--- src/rtl/tiny16_ioport.sv ---
// tiny16_ioport: CHANNELS memory-mapped I/O ports for the tiny16 core. Each port has a
// paced output FIFO, a synchronised input with sticky change detection, and feeds one IRQ.
module tiny16_ioport #(
  parameter int WIDTH    = 8,
  parameter int CHANNELS = 2,
  parameter int DEPTH    = 4,
  parameter int AW       = $clog2(CHANNELS) + 2
) (
  input  logic                      CLK,
  input  logic                      RST,
  input  logic [AW-1:0]             ADDR,
  input  logic [15:0]               WDATA,
  input  logic                      WE,
  input  logic                      RE,
  output logic [15:0]               RDATA,
  input  logic [CHANNELS*WIDTH-1:0] IN,
  output logic [CHANNELS*WIDTH-1:0] OUT,
  output logic [CHANNELS-1:0]       OUT_EN,
  output logic                      IRQ
);
  localparam int PW = $clog2(DEPTH);
  localparam int LW = PW + 1;
  localparam logic [LW-1:0] FULL_LEVEL = LW'(DEPTH);

  typedef enum logic [1:0] {
    REG_DATA   = 2'd0,
    REG_STATUS = 2'd1,
    REG_CTRL   = 2'd2,
    REG_RSVD   = 2'd3
  } reg_e;

  reg_e                      reg_sel;
  logic [7:0]                ch_idx;
  logic [CHANNELS-1:0]       ch_sel;
  logic [CHANNELS-1:0][15:0] ch_rdata;
  logic [CHANNELS-1:0]       ch_irq;
  logic [15:0]               rdata_d;
  logic [15:0]               rdata_q;
  logic                      irq_q;
  logic                      unused_wdata;

  assign reg_sel      = reg_e'(ADDR[1:0]);
  assign unused_wdata = &{1'b0, WDATA[15:12]};

  if (AW > 2) begin : g_ch_idx
    assign ch_idx = 8'(ADDR[AW-1:2]);
  end else begin : g_ch_idx_one
    assign ch_idx = 8'd0;
  end

  // A channel index with no matching port selects nothing, so it reads 0 and ignores writes.
  for (genvar c = 0; c < CHANNELS; c++) begin : g_sel
    assign ch_sel[c] = (ch_idx == 8'(c));
  end

  for (genvar c = 0; c < CHANNELS; c++) begin : g_ch
    logic [WIDTH-1:0] mem_q [DEPTH];
    logic [PW-1:0]    wr_ptr_q, rd_ptr_q;
    logic [LW-1:0]    level_q, level_d;
    logic [7:0]       pc_q, pc_d;
    logic [7:0]       gap_q;
    logic             en_q, chg_ie_q, empty_ie_q;
    logic             ovf_q, chg_q;
    logic [WIDTH-1:0] sync1_q, sync2_q, prev_q;
    logic [WIDTH-1:0] out_q;
    logic             out_en_q;
    logic             wr_data, wr_ctrl, rd_status, flush;
    logic             empty, full, pop, push, drop;
    logic [15:0]      rd_val;

    assign wr_data   = WE && ch_sel[c] && (reg_sel == REG_DATA);
    assign wr_ctrl   = WE && ch_sel[c] && (reg_sel == REG_CTRL);
    assign rd_status = RE && ch_sel[c] && (reg_sel == REG_STATUS);
    assign flush     = wr_ctrl && WDATA[11];
    assign empty     = (level_q == '0);
    assign full      = (level_q == FULL_LEVEL);

    // FLUSH wins over both ends of the FIFO; a same-edge pop frees room for a push.
    assign pop  = en_q && !empty && (pc_q == '0) && !flush;
    assign push = wr_data && !flush && (!full || pop);
    assign drop = wr_data && !flush && full && !pop;

    // NOTE: every always_comb output gets a default first so no latch is inferred.
    always_comb begin
      level_d = level_q;
      pc_d    = pc_q;
      if (flush) begin
        level_d = '0;
        pc_d    = '0;
      end else begin
        level_d = level_q + LW'(push) - LW'(pop);
        if (pop)                pc_d = gap_q;
        else if (pc_q != 8'd0)  pc_d = pc_q - 8'd1;
      end
    end

    // NOTE: sequential state uses non-blocking assignments so all registers update together.
    always_ff @(posedge CLK) begin
      if (RST) begin
        wr_ptr_q   <= '0;
        rd_ptr_q   <= '0;
        level_q    <= '0;
        pc_q       <= '0;
        gap_q      <= '0;
        en_q       <= 1'b1;
        chg_ie_q   <= 1'b0;
        empty_ie_q <= 1'b0;
        ovf_q      <= 1'b0;
        chg_q      <= 1'b0;
        sync1_q    <= '0;
        sync2_q    <= '0;
        prev_q     <= '0;
        out_q      <= '0;
        out_en_q   <= 1'b0;
      end else begin
        level_q  <= level_d;
        pc_q     <= pc_d;
        out_en_q <= pop;
        if (pop) begin
          out_q    <= mem_q[rd_ptr_q];
          rd_ptr_q <= rd_ptr_q + PW'(1);
        end
        if (push)  wr_ptr_q <= wr_ptr_q + PW'(1);
        if (flush) rd_ptr_q <= wr_ptr_q;
        if (wr_ctrl) begin
          gap_q      <= WDATA[7:0];
          en_q       <= WDATA[8];
          chg_ie_q   <= WDATA[9];
          empty_ie_q <= WDATA[10];
        end
        if (drop)           ovf_q <= 1'b1;
        else if (rd_status) ovf_q <= 1'b0;
        if (sync2_q != prev_q) chg_q <= 1'b1;
        else if (rd_status)    chg_q <= 1'b0;
        sync1_q <= IN[c*WIDTH +: WIDTH];
        sync2_q <= sync1_q;
        prev_q  <= sync2_q;
      end
    end

    // NOTE: FIFO storage is not reset; the pointers and level alone decide what is valid.
    always_ff @(posedge CLK) begin
      if (push) mem_q[wr_ptr_q] <= WDATA[WIDTH-1:0];
    end

    always_comb begin
      rd_val = '0;
      case (reg_sel)
        REG_DATA:   rd_val = 16'(sync2_q);
        REG_STATUS: rd_val = {1'b0, 7'(level_q), 4'b0000, chg_q, ovf_q, full, empty};
        REG_CTRL:   rd_val = {5'b00000, empty_ie_q, chg_ie_q, en_q, gap_q};
        default:    rd_val = '0;
      endcase
    end

    assign ch_rdata[c]            = rd_val;
    assign ch_irq[c]              = (chg_q && chg_ie_q) || (empty && empty_ie_q);
    assign OUT[c*WIDTH +: WIDTH]  = out_q;
    assign OUT_EN[c]              = out_en_q;
  end

  always_comb begin
    rdata_d = '0;
    for (int c = 0; c < CHANNELS; c++) begin
      if (ch_sel[c]) rdata_d = ch_rdata[c];
    end
  end

  always_ff @(posedge CLK) begin
    if (RST) begin
      rdata_q <= '0;
      irq_q   <= 1'b0;
    end else begin
      if (RE) rdata_q <= rdata_d;
      irq_q <= |ch_irq;
    end
  end

  assign RDATA = rdata_q;
  assign IRQ   = irq_q;
endmodule

--- config.mk ---
export PLATFORM = asap7
export DESIGN_NAME = tiny16_ioport
export DESIGN_NICKNAME = d
export VERILOG_FILES = /design/src/rtl/tiny16_ioport.sv
export SDC_FILE = /design/constraint.sdc
export NUM_CORES = 1
export LEC_CHECK = 0
export ABC_CLOCK_PERIOD_IN_PS = 1600
export BUFFER_PORTS_ARGS = -buffer_cell BUFx2_ASAP7_75t_R
export CAP_MARGIN = 20
export CORE_MARGIN = 1
export CORE_UTILIZATION = 50
export CORNER = WC
export CTS_BUF_LIST = BUFx2_ASAP7_75t_R
export DETAILED_ROUTE_END_ITERATION = 16
export GPL_TIMING_DRIVEN = 0
export PLACE_DENSITY = 0.7
export SLEW_MARGIN = 40
export SYNTH_ARGS = -nofsm -noshare
export SYNTH_HDL_FRONTEND = slang
export SYNTH_SLANG_ARGS = --single-unit
export TNS_END_PERCENT = 10
--- constraint.sdc ---
# times in ps, capacitances in fF
create_clock -name CLK -period 1600 [get_ports CLK]
set_input_delay 160 -clock CLK [delete_from_list [all_inputs] [get_ports CLK]]
set_output_delay 160 -clock CLK [all_outputs]
set_load 0.5 [all_outputs]
---- Word-level counts from Yosys, hierarchy flattened ----
Memories as Yosys holds them, arrays and structs flattened. A register that Yosys moved wholly into a read port is not among the register bits.
Index checks and enable logic that the tools add are counted.
word-level totals
  register bits after elaboration ......... 123
  bits in writable memories ............... 64
  input port bits ......................... 39
  output and inout bits ................... 35
  memories kept ........................... 2
cells by class
  add/subtract/negate cells ............... 10
  eq/ne operators ......................... 6
  multiplexer cells ....................... 22
  reductions and logical operators ........ 61
memory list
  memory         depth  bits a word  read ports  clocked after Yosys merged registers in  wr ports  RTL line  text
  g_ch[0].mem_q  4      8            1           1                                        1         57        logic [WIDTH-1:0] mem_q [DEPTH];
  g_ch[1].mem_q  4      8            1           1                                        1         57
operators by type and width
  operator               number
  $pmux W11 S3           2
  $mux W16               2
  $mux W8                4
  $logic_and A1 B1 Y1    30
  $logic_not A8 Y1       3
  $ne A8 B8 Y1           2
  $reduce_bool A2 Y1     8
  $reduce_bool A8 Y1     2
  $sub A8 B1 Y8 const B  2
  $mux W1                10
  $add A2 B1 Y2 const B  4
  $logic_not A1 Y1       8
  $mux W2                4
  $add A3 B1 Y3          2
  $eq A3 B3 Y1 const B   2
  $logic_not A3 Y1       2
  $reduce_or A2 Y1       3
  $sub A3 B1 Y3          2
  $logic_or A1 B1 Y1     4
  $eq A2 B1 Y1 const B   1
  $eq A2 B2 Y1 const B   1
  $logic_not A2 Y1       1

---- Logic depth before layout (Yosys ltp) ----
Gate-level depths: netlist (run 1).
  word-level depth ........................ 10
  depth in mapped cells ................... 11
  mapped depth without buffers ............ 9

---- Worst setup path after synthesis (run 1) ----
Ideal clock, no wire load.
  path type ............................... input to register
  start point ............................. input port ADDR[2]
  end point ............................... register g_ch[0].level_q[2]
  arrival time ............................ 584.2 ps
  required time ........................... 1570.4 ps
  setup slack ............................. 986.2 ps
  stages .................................. 10
  buffers on the path ..................... 2
  cells stage by stage .................... BUFx3 -> BUFx2 -> OR4x1 -> AND5x1 -> AO21x1 -> NAND2x1 -> FAx1 -> XNOR2x2 -> XNOR2x2 -> AND3x1
between the ends
  word-level cells in the longest chain between the ends .. 10
RTL lines
  element                RTL line  text
  start, declared        11        input logic [AW-1:0] ADDR,
  $logic_not A8 Y1 *     53        assign ch_sel[c] = (ch_idx == 8'(c));
  $logic_and A1 B1 Y1 *  71, 72
  $logic_and A1 B1 Y1    72        assign wr_ctrl = WE && ch_sel[c] && (reg_sel == REG_CTRL);
  $logic_and A1 B1 Y1    74        assign flush = wr_ctrl && WDATA[11];
  $logic_not A1 Y1       79, 80
  $logic_and A1 B1 Y1    79        assign pop = en_q && !empty && (pc_q == '0) && !flush;
  $logic_or A1 B1 Y1     80        assign push = wr_data && !flush && (!full || pop);
  $logic_and A1 B1 Y1    80
  $add A3 B1 Y3          91        level_d = level_q + LW'(push) - LW'(pop);
  $sub A3 B1 Y3          91
  end signal, assigned   116       level_q <= level_d;
  end, declared          59        logic [LW-1:0] level_q, level_d;
Every way passes the cells marked *; elsewhere a longest branch is shown, timed or not.
A chain may end at the register's enable or synchronous reset.

---- Worst setup path after layout (run 1) ----
  start point ............................. register g_ch[0].level_q[0]
  end point ............................... register g_ch[0].level_q[2]
between the ends
  word-level cells in the longest chain between the ends .. 9
RTL lines
  element                            RTL line  text
  $logic_not A3 Y1                   75        assign empty = (level_q == '0);
  $logic_not A1 Y1                   79
  $logic_and A1 B1 Y1 (3 in series)  79
  $logic_or A1 B1 Y1                 80
  $logic_and A1 B1 Y1                80
  $add A3 B1 Y3                      91
  $sub A3 B1 Y3 *                    91
Marks and branches as above.

==> results of run 1 <==
[cell families after synthesis]
family / count (synthesis) / share of synthesized area
XOR/XNOR: 24 / 0.02837
buffers and inverters: 242 / 0.1080
adder cells (fa/ha/maj): 2 / 0.003008
other: 1 / 0.0003223
AND/OR/NAND/NOR: 347 / 0.2340
flip-flops: 198 / 0.4255
AO/OA/AOI/OAI: 247 / 0.2008
[power groups by stage]
stage | clock [mW] | combinational, mW | sequential (mW)
2_1_floorplan | 0 | 0.119 | 0.161
3_3_place_gp | 0 | 0.136 | 0.163
3_5_place_dp | 0 | 0.137 | 0.163
4_1_cts | 0.0633 | 0.138 | 0.158
5_1_grt | 0.0669 | 0.144 | 0.160
6_report | 0.0626 | 0.138 | 0.158
[registers in the layout (all words and copies together) (netlist names)]
| signal | cells |
|---|---|
| g_ch.sync2_q | 16 |
| g_ch.out_en_q | 2 |
| RDATA | 11 |
| g_ch.chg_ie_q | 2 |
| g_ch.level_q | 6 |
| g_ch.prev_q | 16 |
| g_ch.rd_ptr_q | 4 |
| g_ch.pc_q | 16 |
| g_ch.mem_q | 64 |
| g_ch.ovf_q | 2 |
| IRQ | 1 |
| g_ch.en_q | 2 |
| g_ch.empty_ie_q | 2 |
| g_ch.wr_ptr_q | 4 |
| g_ch.sync1_q | 16 |
| g_ch.chg_q | 2 |
| g_ch.out_q | 16 |
| g_ch.gap_q | 16 |
[worst max-delay path: stages, from the launching register on]
cell and delay, ps:
DFFHQNx1 122, AND3x1 58, NOR2x1 43, AND5x1 87
AO21x1 42, NAND2x1 20, FAx1 37, XNOR2x2 64
XNOR2x2 43, AND3x1 36
[worst min path at each step]
stage                                   from                       endpoint  slack (ps)  cells after the start
4_1_cts                                IN[4]  g_ch[0].sync1_q[4]$_SDFF_PP0_          24                      2
3_3_place_gp   g_ch[0].sync1_q[6]$_SDFF_PP0_  g_ch[0].sync2_q[6]$_SDFF_PP0_          72                      1
2_1_floorplan  g_ch[0].sync1_q[0]$_SDFF_PP0_  g_ch[0].sync2_q[0]$_SDFF_PP0_          72                      1
5_1_grt                                IN[9]  g_ch[1].sync1_q[1]$_SDFF_PP0_          10                      2
3_5_place_dp   g_ch[1].sync1_q[3]$_SDFF_PP0_  g_ch[1].sync2_q[3]$_SDFF_PP0_          72                      1
6_report                               IN[8]  g_ch[1].sync1_q[0]$_SDFF_PP0_          28                      2
[cell usage in the layout (no fill, tap or decap), types with 4 or more instances in the layout]
master	instances
AND2x2	41
AND3x1	48
AO21x1	58
AOI211x1	4
AOI21x1	8
BUFx2	168
BUFx3	13
BUFx6f	6
CKINVDCx8	5
DFFHQNx1	198
INVx1	123
NAND2x1	94
NAND2x2	5
NOR2x1	58
OA211x2	84
OA21x2	62
OA22x2	5
OAI21x1	9
OAI22x1	4
OR2x2	6
OR3x1	71
OR4x1	6
TIELOx1	5
XNOR2x2	19
XOR2x2	5
[through the flow]
stage                       util  instance area, um2  worst slack (ps)  total power, mW
after floorplan                -               135.9             986.2           0.2802
after global placement    0.5389               143.3             919.8           0.2989
after detailed placement  0.5389               143.3             920.5           0.2996
after CTS                 0.5575               148.3              1029           0.3592
after global routing      0.5575               148.3              1006           0.3710
final                     0.5575               148.3              1028           0.3588
[metal layers]
metal / share of wire / wire length [um]
M7: 0 / 0
M4: 0.078 / 216
M2: 0.42 / 1169
M3: 0.48 / 1314
M6: 0 / 0
M5: 0.022 / 60
[layout make-up]
class	count	area [um2]
buffer	116	9.083
clock buffer	17	1.239
clock inverter	15	3.718
fill	1409	117.7
inverter	126	5.570
multi-input combinational	620	63.26
sequential	198	57.74
tap	120	3.499
tie	5	0.2187
timing repair buffer	54	3.937
==> flow_metrics.tcl, run 1 <==
set metrics [dict create \
    status "completed" \
    wire_per_inst_um 2.172 \
    power.share.sequential 0.441 \
    worstSetupStartpoint "g_ch[0].level_q[0]$_SDFF_PP0_" \
    grt_pass1_vias 8236 \
    clockRootBuffer "BUFx2" \
    rsz0062_at_grt "false" \
    use_m2 0.2492 \
    maxCapViolCount 0 \
    period_needed_ps 572.3 \
    firstDrtPassIters 4 \
    p_leak_nw 1875 \
    required_ps 1719 \
    vias_per_cell 7.186 \
    post-synth-top-count-cell "DFFHQNx1" \
    numCtsBuffers 17 \
    syn_area_um2 135.7 \
    critPathLaunchType "flop" \
    antenna_cells 0 \
    clockBufferDepth 2 \
    grt_use_total 0.09801 \
    crit_end "g_ch[0].level_q[2]$_SDFF_PP0_" \
    p_int_mw 0.2349 \
    whs_ps 28.44 \
    area_growth_pct 9.262 \
    avgSynthCellArea_um2 0.1279 \
    r2r_end "g_ch[0].level_q[2]$_SDFF_PP0_" \
    fin_setup_tns_ps 0 \
    htree_num_levels 4 \
    irDropWorstVdd_uv 1289 \
    yosys_register_bits 198 \
    final-hold-violation-count 0 \
    p_sw_frac 0.3399 \
    clock_latency_ps 142 \
    worstReg2RegStart "g_ch[0].level_q[0]$_SDFF_PP0_" \
    cts_tree "built" \
    postCtsResizedCells 0 \
    hold_path_class "in2reg" \
    finalWirelength_mm 2.760 \
    slew_headroom 0.6571 \
    fmax_mhz 1747 \
    net-switching-power_mw 0.1219 \
    synthCells 1061 \
    powerDensity_nw_per_um2 2420 \
    dieWidth_um 18.47 \
    synth_top_cell_by_area "DFFHQNx1" \
    drive_gt1_frac 0.3884 \
    pwr-share-comb 0.384 \
    drt_iter0_drc 282 \
    ys_top_cells_by_area "DFFHQNx1 (43%), OA211x2 (7.2%), NAND2x1 (6.1%)" \
    synth.distinct_cells 43 \
    globalRouteOverflowTotal 0 \
    grt_max_degree 21 \
    ant_nets 0 \
    via_count 9134 \
    post-cts-setup-buffer-count 0 \
    pin_count 74 \
    ys_warn_count 1 \
    pwr-share-clk 0.175 \
    arrival_ps 691 \
    cts_sinks 198 \
    synth_top_area_share 0.4255 \
    place_hpwl_mm 2.002 \
    rows 60 \
    use_m3 0.1903 \
    start_util 0.5103 \
    design.core.area_um2 265.9 \
    cp_max_fo 6 \
    globalplace.congestion 0.5993 \
    yosys-top-cells-count "DFFHQNx1 (198), INVx1 (123), BUFx2 (97)" \
    end_kind "flop" \
    dp_cells 1239 \
    setup_viol 0 \
    m4_usage 0.01871 \
    io_buffer_count 54 \
    worst_pin_slew_ps 109.7 \
    worstSetupPathType "reg2reg" \
    drv_slew 0 \
    post-route-period-util 0.3577 \
    final_cells 1271 \
    chipHeight_um 18.47 \
    die-area_um2 341.3 \
    clock_skew_ps 16.81 \
    gr-max-usage-layer "M2" \
    synthArstFlopShare 0 \
    drc 0 \
    grt_pass1_wl_mm 4.267 \
    yosys_most_used_dff "DFFHQNx1" \
    reg2reg_slack_ps 1028 \
    path_clk_slew_ps 93 \
    ys_seq_area_frac 0.4255 \
    nNetsFinal 1179 \
    worstRegToRegCells 9 \
    cts_hold_buf 0 \
]
Note: power is estimated with default switching activity, not from simulation.
==> inputs of run 2 (changes only) <==
- ABC_CLOCK_PERIOD_IN_PS: 1600 -> 570
- clock period: 1600 -> 570 ps (I/O delays scaled with it)
==> run 2 against run 1 <==
  * Sequential share of layout area shrank 2.1 points
  * Count of clock-buffer cells in the layout stayed put
  * Total power grew to 2.9 times the previous value
  * Critical path type unchanged
  * Largest power group unchanged
  * Design area is 5.8% higher
  * Highest routed layer unchanged
  * Non-clock buffer count grew 117
  * Cell count grew 9.2%
==> flow_metrics.tcl, run 2 (same netlist as run 1, synthesis figures left out) <==
set metrics [dict create \
    use_m2 0.2533 \
    die-area_um2 341.3 \
    largest_register_ffs 64 \
    start_util 0.5103 \
    worstSetupPathType "reg2reg" \
    final_common_cell "BUFx2" \
    vias_per_cell 6.989 \
    grt_pass1_vias 8770 \
    final-hold-violation-count 0 \
    clock_latency_ps 142 \
    area_growth_pct 15.60 \
    design.core.area_um2 265.9 \
    chipHeight_um 18.47 \
    irDropWorstVdd_uv 4117 \
    cts_sinks 198 \
    p_leak_nw 1999 \
    finalWirelength_mm 2.929 \
    clock_skew_ps 16.51 \
    io_buffer_count 54 \
    rsz0062_at_grt "true" \
    firstDrtPassIters 4 \
    arrival_ps 683 \
    rows 60 \
    p_total_mw 1.027 \
    drt_iter0_drc 243 \
    grt_pass1_wl_mm 4.470 \
    antenna_cells 0 \
    clockRootBuffer "BUFx2" \
    final_cells 1388 \
    clockBufferDepth 2 \
    end_kind "flop" \
    pin_count 74 \
    gr-max-usage-layer "M2" \
    nNetsFinal 1296 \
    drv_slew 0 \
    worst_pin_slew_ps 108.1 \
    globalplace.congestion 0.5993 \
    place_hpwl_mm 2.002 \
    path_clk_slew_ps 91 \
    period_needed_ps 564.5 \
    dp_cells 1239 \
    numCtsBuffers 17 \
    hold_path_class "in2reg" \
    layout_common_cells "BUFx2 (285), DFFHQNx1 (198), INVx1 (123)" \
    regMostFlops "g_ch.mem_q" \
    critPathLaunchType "flop" \
    htree_num_levels 4 \
    powerDensity_nw_per_um2 6545 \
    dieWidth_um 18.47 \
    post-route-period-util 0.9904 \
    fmax_mhz 1771 \
    via_count 9701 \
    m4_usage 0.02030 \
    status "completed" \
    grt_use_total 0.1025 \
    maxCapViolCount 0 \
    use_m3 0.2045 \
    globalRouteOverflowTotal 0 \
    slew_headroom 0.6620 \
    whs_ps 18.77 \
    cp_max_fo 9 \
    ant_nets 0 \
    drive_gt1_frac 0.4464 \
    cts_tree "built" \
    wire_per_inst_um 2.110 \
    setup_viol 0 \
    grt_max_degree 21 \
    required_ps 688 \
    drc 0 \
]
## run 2: changes by cell type in the layout (fill, tap and decap cells not counted), sizes merged
| cell | change |
|---|---|
| BUF | +117 |
## run 2: repair_timing
action / in CTS / in global routing
hold endpoints to repair: 114 / 25
endpoints found under the setup margin: 1 / 2
setup buffers: 2 / 13
gates resized for setup: 0 / 2
hold buffers: 85 / 17
## run 2: stage by stage
step                  util  TNS (ps)  area (um2)  worst slack [ps]
finish              0.5899         0       156.9             5.494
detailed placement  0.5389    -6.461       143.3            -6.461
global placement    0.5389    -7.167       143.3            -7.167
global route        0.5899    -6.752       156.9            -6.752
CTS                 0.5814         0       154.6             1.415
floorplan                -         0       135.9             41.40
## run 2: worst paths after layout
kind                                  from                            end  depth (start not counted)  slack [ps]
max           g_ch[0].pc_q[1]$_SDFFE_PP0P_  g_ch[0].level_q[2]$_SDFF_PP0_                         10           5
min                                     RE          RDATA[9]$_SDFFE_PP0P_                          5          19
max reg2reg   g_ch[0].pc_q[1]$_SDFFE_PP0P_  g_ch[0].level_q[2]$_SDFF_PP0_                         10           5
min reg2reg  g_ch[0].sync1_q[1]$_SDFF_PP0_  g_ch[0].sync2_q[1]$_SDFF_PP0_                          1          55
## run 2: cell type report
class / count / area, um2
fillers: 1414 / 109.1
multi-input cells: 620 / 63.34
flip-flops and latches: 198 / 57.74
repair buffers: 171 / 12.47
plain buffers: 116 / 9.083
inverters: 126 / 5.570
clock inverters: 15 / 3.718
well taps: 120 / 3.499
clock buffers: 17 / 1.239
tie cells: 5 / 0.2187
## run 2: worst max-delay path, stage by stage, from the launching register on
cell and delay (ps):
DFFHQNx1 113, AND5x2 81, NAND2x2 28, OR4x1 63
BUFx6f 37, AO21x1 41, NAND2x1 24, FAx1 31
XNOR2x2 47, XNOR2x2 43, AND3x1 35
## run 2: power breakdown
group          internal (mW)  switching (mW)
Clock                 0.0453           0.131
Combinational          0.222           0.186
Sequential             0.407          0.0331
## run 2: metal layers
layer / wire length [um] / up-vias
M1: - / 3868
M2: 1215 / 5281
M7: 0 / -
M5: 63 / 0
M6: 0 / 0
M3: 1429 / 487
M4: 220 / 65
==> inputs of run 3 (changes only) <==
- CORE_UTILIZATION: 50 -> 62
- PLACE_DENSITY: 0.7 -> 0.83
==> run 3 against run 2 <==
  * Worst hold slack worse by 5.2 ps
  * Critical path type unchanged
  * Combinational power up 2%
  * Design area up 0.25%
  * Largest cell class unchanged
  * Utilization up 14 points
  * Sequential power about the same
  * Flip-flop and latch count unchanged
  * Cell count down 0.72%
  * Clock skew down 0.16 ps
  * Highest routed layer unchanged
==> flow_metrics.tcl, run 3 (same netlist as run 1, synthesis figures left out) <==
set metrics [dict create \
    status "completed" \
    worstRegToRegCells 9 \
    maxCapViolCount 0 \
    fin_setup_tns_ps 0 \
    clock_skew_ps 16.34 \
    arrival_ps 685 \
    drt_iter0_drc 323 \
    largest_register_ffs 64 \
    htree_num_levels 4 \
    clock_latency_ps 145 \
    numCtsBuffers 17 \
    grt_max_degree 22 \
    antenna_cells 0 \
    fmax_mhz 1770 \
    cts_sinks 198 \
    drv_slew 0 \
    io_buffer_count 54 \
    start_util 0.6313 \
    pre_cts_slack_ps -9.808 \
    irDropWorstVdd_uv 2867 \
    clockBufferDepth 2 \
    globalplace.congestion 0.6349 \
    via_count 9980 \
    powerDensity_nw_per_um2 6633 \
    worstReg2RegStart "g_ch[0].pc_q[2]$_SDFFE_PP0P_" \
    wire_per_inst_um 2.129 \
    r2r_end "g_ch[0].level_q[2]$_SDFF_PP0_" \
    whs_ps 13.56 \
    firstDrtPassIters 4 \
    setup_viol 0 \
    nNetsFinal 1298 \
    die-area_um2 282.0 \
    vias_per_cell 7.242 \
    pwr-share-clk 0.177 \
    design.core.area_um2 214.9 \
    required_ps 690 \
    drc 0 \
    rsz0062_at_grt "true" \
    rows 54 \
    regMostFlops "g_ch.mem_q" \
    worstSetupPathType "reg2reg" \
    grt_pass1_vias 8898 \
    path_clk_slew_ps 93 \
    reg2reg_slack_ps 5 \
    finalWorstSetupSlack_ps 5.161 \
    pwr-share-comb 0.400 \
    critPathLaunchType "flop" \
    period_needed_ps 564.8 \
    p_int_mw 0.6803 \
    grt_use_total 0.1241 \
    chipHeight_um 16.79 \
    grt_pass1_wl_mm 4.464 \
    slew_headroom 0.6491 \
    area_growth_pct 15.89 \
    dieWidth_um 16.79 \
    drive_gt1_frac 0.4465 \
    hold_path_class "in2reg" \
    finalWirelength_mm 2.934 \
    p_sw_frac 0.3459 \
    p_leak_nw 2005 \
    power.share.sequential 0.423 \
    end_kind "flop" \
    globalRouteOverflowTotal 0 \
    pin_count 74 \
    final_common_cell "BUFx2" \
    min_to "RDATA[9]$_SDFFE_PP0P_" \
    clockRootBuffer "BUFx2" \
    cp_max_fo 3 \
    layout_common_cells "BUFx2 (287), DFFHQNx1 (198), INVx1 (123)" \
    cts_tree "built" \
    min-delay-start "RE" \
    worst_pin_slew_ps 112.3 \
    hold_depth 5 \
    net-switching-power_mw 0.3609 \
    place_hpwl_mm 1.935 \
    final-hold-violation-count 0 \
    worstSetupStartpoint "g_ch[0].pc_q[2]$_SDFFE_PP0P_" \
    post-route-period-util 0.9909 \
    ant_nets 0 \
]
==> run 3: cell types whose count changed in the layout (fill, tap and decap cells not counted), sizes merged <==
cell / change
BUF: +2
INV: -2
CKINVDC: +2
==> run 3: how the worst max path moves through the flow <==
stage	slack [ps]	depth (start not counted)	to
after floorplan	41	10	g_ch[0].level_q[2]$_SDFF_PP0_
after CTS	4	10	g_ch[0].level_q[2]$_SDFF_PP0_
after detailed placement	-10	11	g_ch[0].level_q[2]$_SDFF_PP0_
after global routing	-3	9	g_ch[0].level_q[2]$_SDFF_PP0_
after global placement	-5	11	g_ch[0].level_q[2]$_SDFF_PP0_
final	5	9	g_ch[0].level_q[2]$_SDFF_PP0_
==> run 3: worst max-delay path: stages (launching register included) <==
cell and delay, ps:
DFFHQNx1 111, AND5x2 71, BUFx2 37, AND5x1 77
AO21x1 43, NAND2x1 21, FAx1 37, XNOR2x2 64
XNOR2x2 42, AND3x1 36
==> run 3: metal layers <==
metal / wire length [um] / track usage / vias to the layer above
M2: 1046 / 0.2843 / 5341
M1: - / - / 3872
M3: 1500 / 0.2635 / 680
M6: 0 / 0 / 0
M7: 0 / 0 / -
M5: 76 / 0.03083 / 0
M4: 310 / 0.02253 / 87
==> run 3: metrics by stage <==
| stage | power (mW) | utilization | cells | area, um2 |
|---|---|---|---|---|
| 6_report | 1.043 | 0.7317 | 1378 | 157.3 |
| 2_1_floorplan | 0.7833 | - | 1065 | 135.9 |
| 3_5_place_dp | 0.8361 | 0.6651 | 1227 | 143.0 |
| 3_3_place_gp | 0.8324 | 0.6651 | 1227 | 143.0 |
| 5_1_grt | 1.072 | 0.7317 | 1378 | 157.3 |
| 4_1_cts | 1.022 | 0.7218 | 1349 | 155.1 |
==> run 3: cell type report <==
| class | instances | area (um2) |
|---|---|---|
| Tie cell | 5 | 0.2187 |
| Inverter | 126 | 5.570 |
| Buffer | 116 | 9.083 |
| Fill cell | 1052 | 57.68 |
| Clock inverter | 15 | 4.330 |
| Multi-Input combinational cell | 620 | 63.32 |
| Clock buffer | 17 | 1.239 |
| Sequential cell | 198 | 57.74 |
| Timing Repair Buffer | 173 | 12.61 |
| Tap cell | 108 | 3.149 |
==> run 3: timing repair <==
action                                  in CTS  in global routing
gates resized for setup                      1                  0
setup buffers                                3                 14
gates cloned                                 0                  0
endpoints found under the setup margin       2                  2
hold buffers                                87                 15
endpoints found under the hold margin      131                 35
==> run 3: power by group through the flow <==
stage / clock network [mW] / registers (mW) / logic (mW)
4_1_cts: 0.184 / 0.442 / 0.396
6_report: 0.185 / 0.441 / 0.417
2_1_floorplan: 0 / 0.451 / 0.332
5_1_grt: 0.195 / 0.444 / 0.433
3_3_place_gp: 0 / 0.455 / 0.377
3_5_place_dp: 0 / 0.456 / 0.380
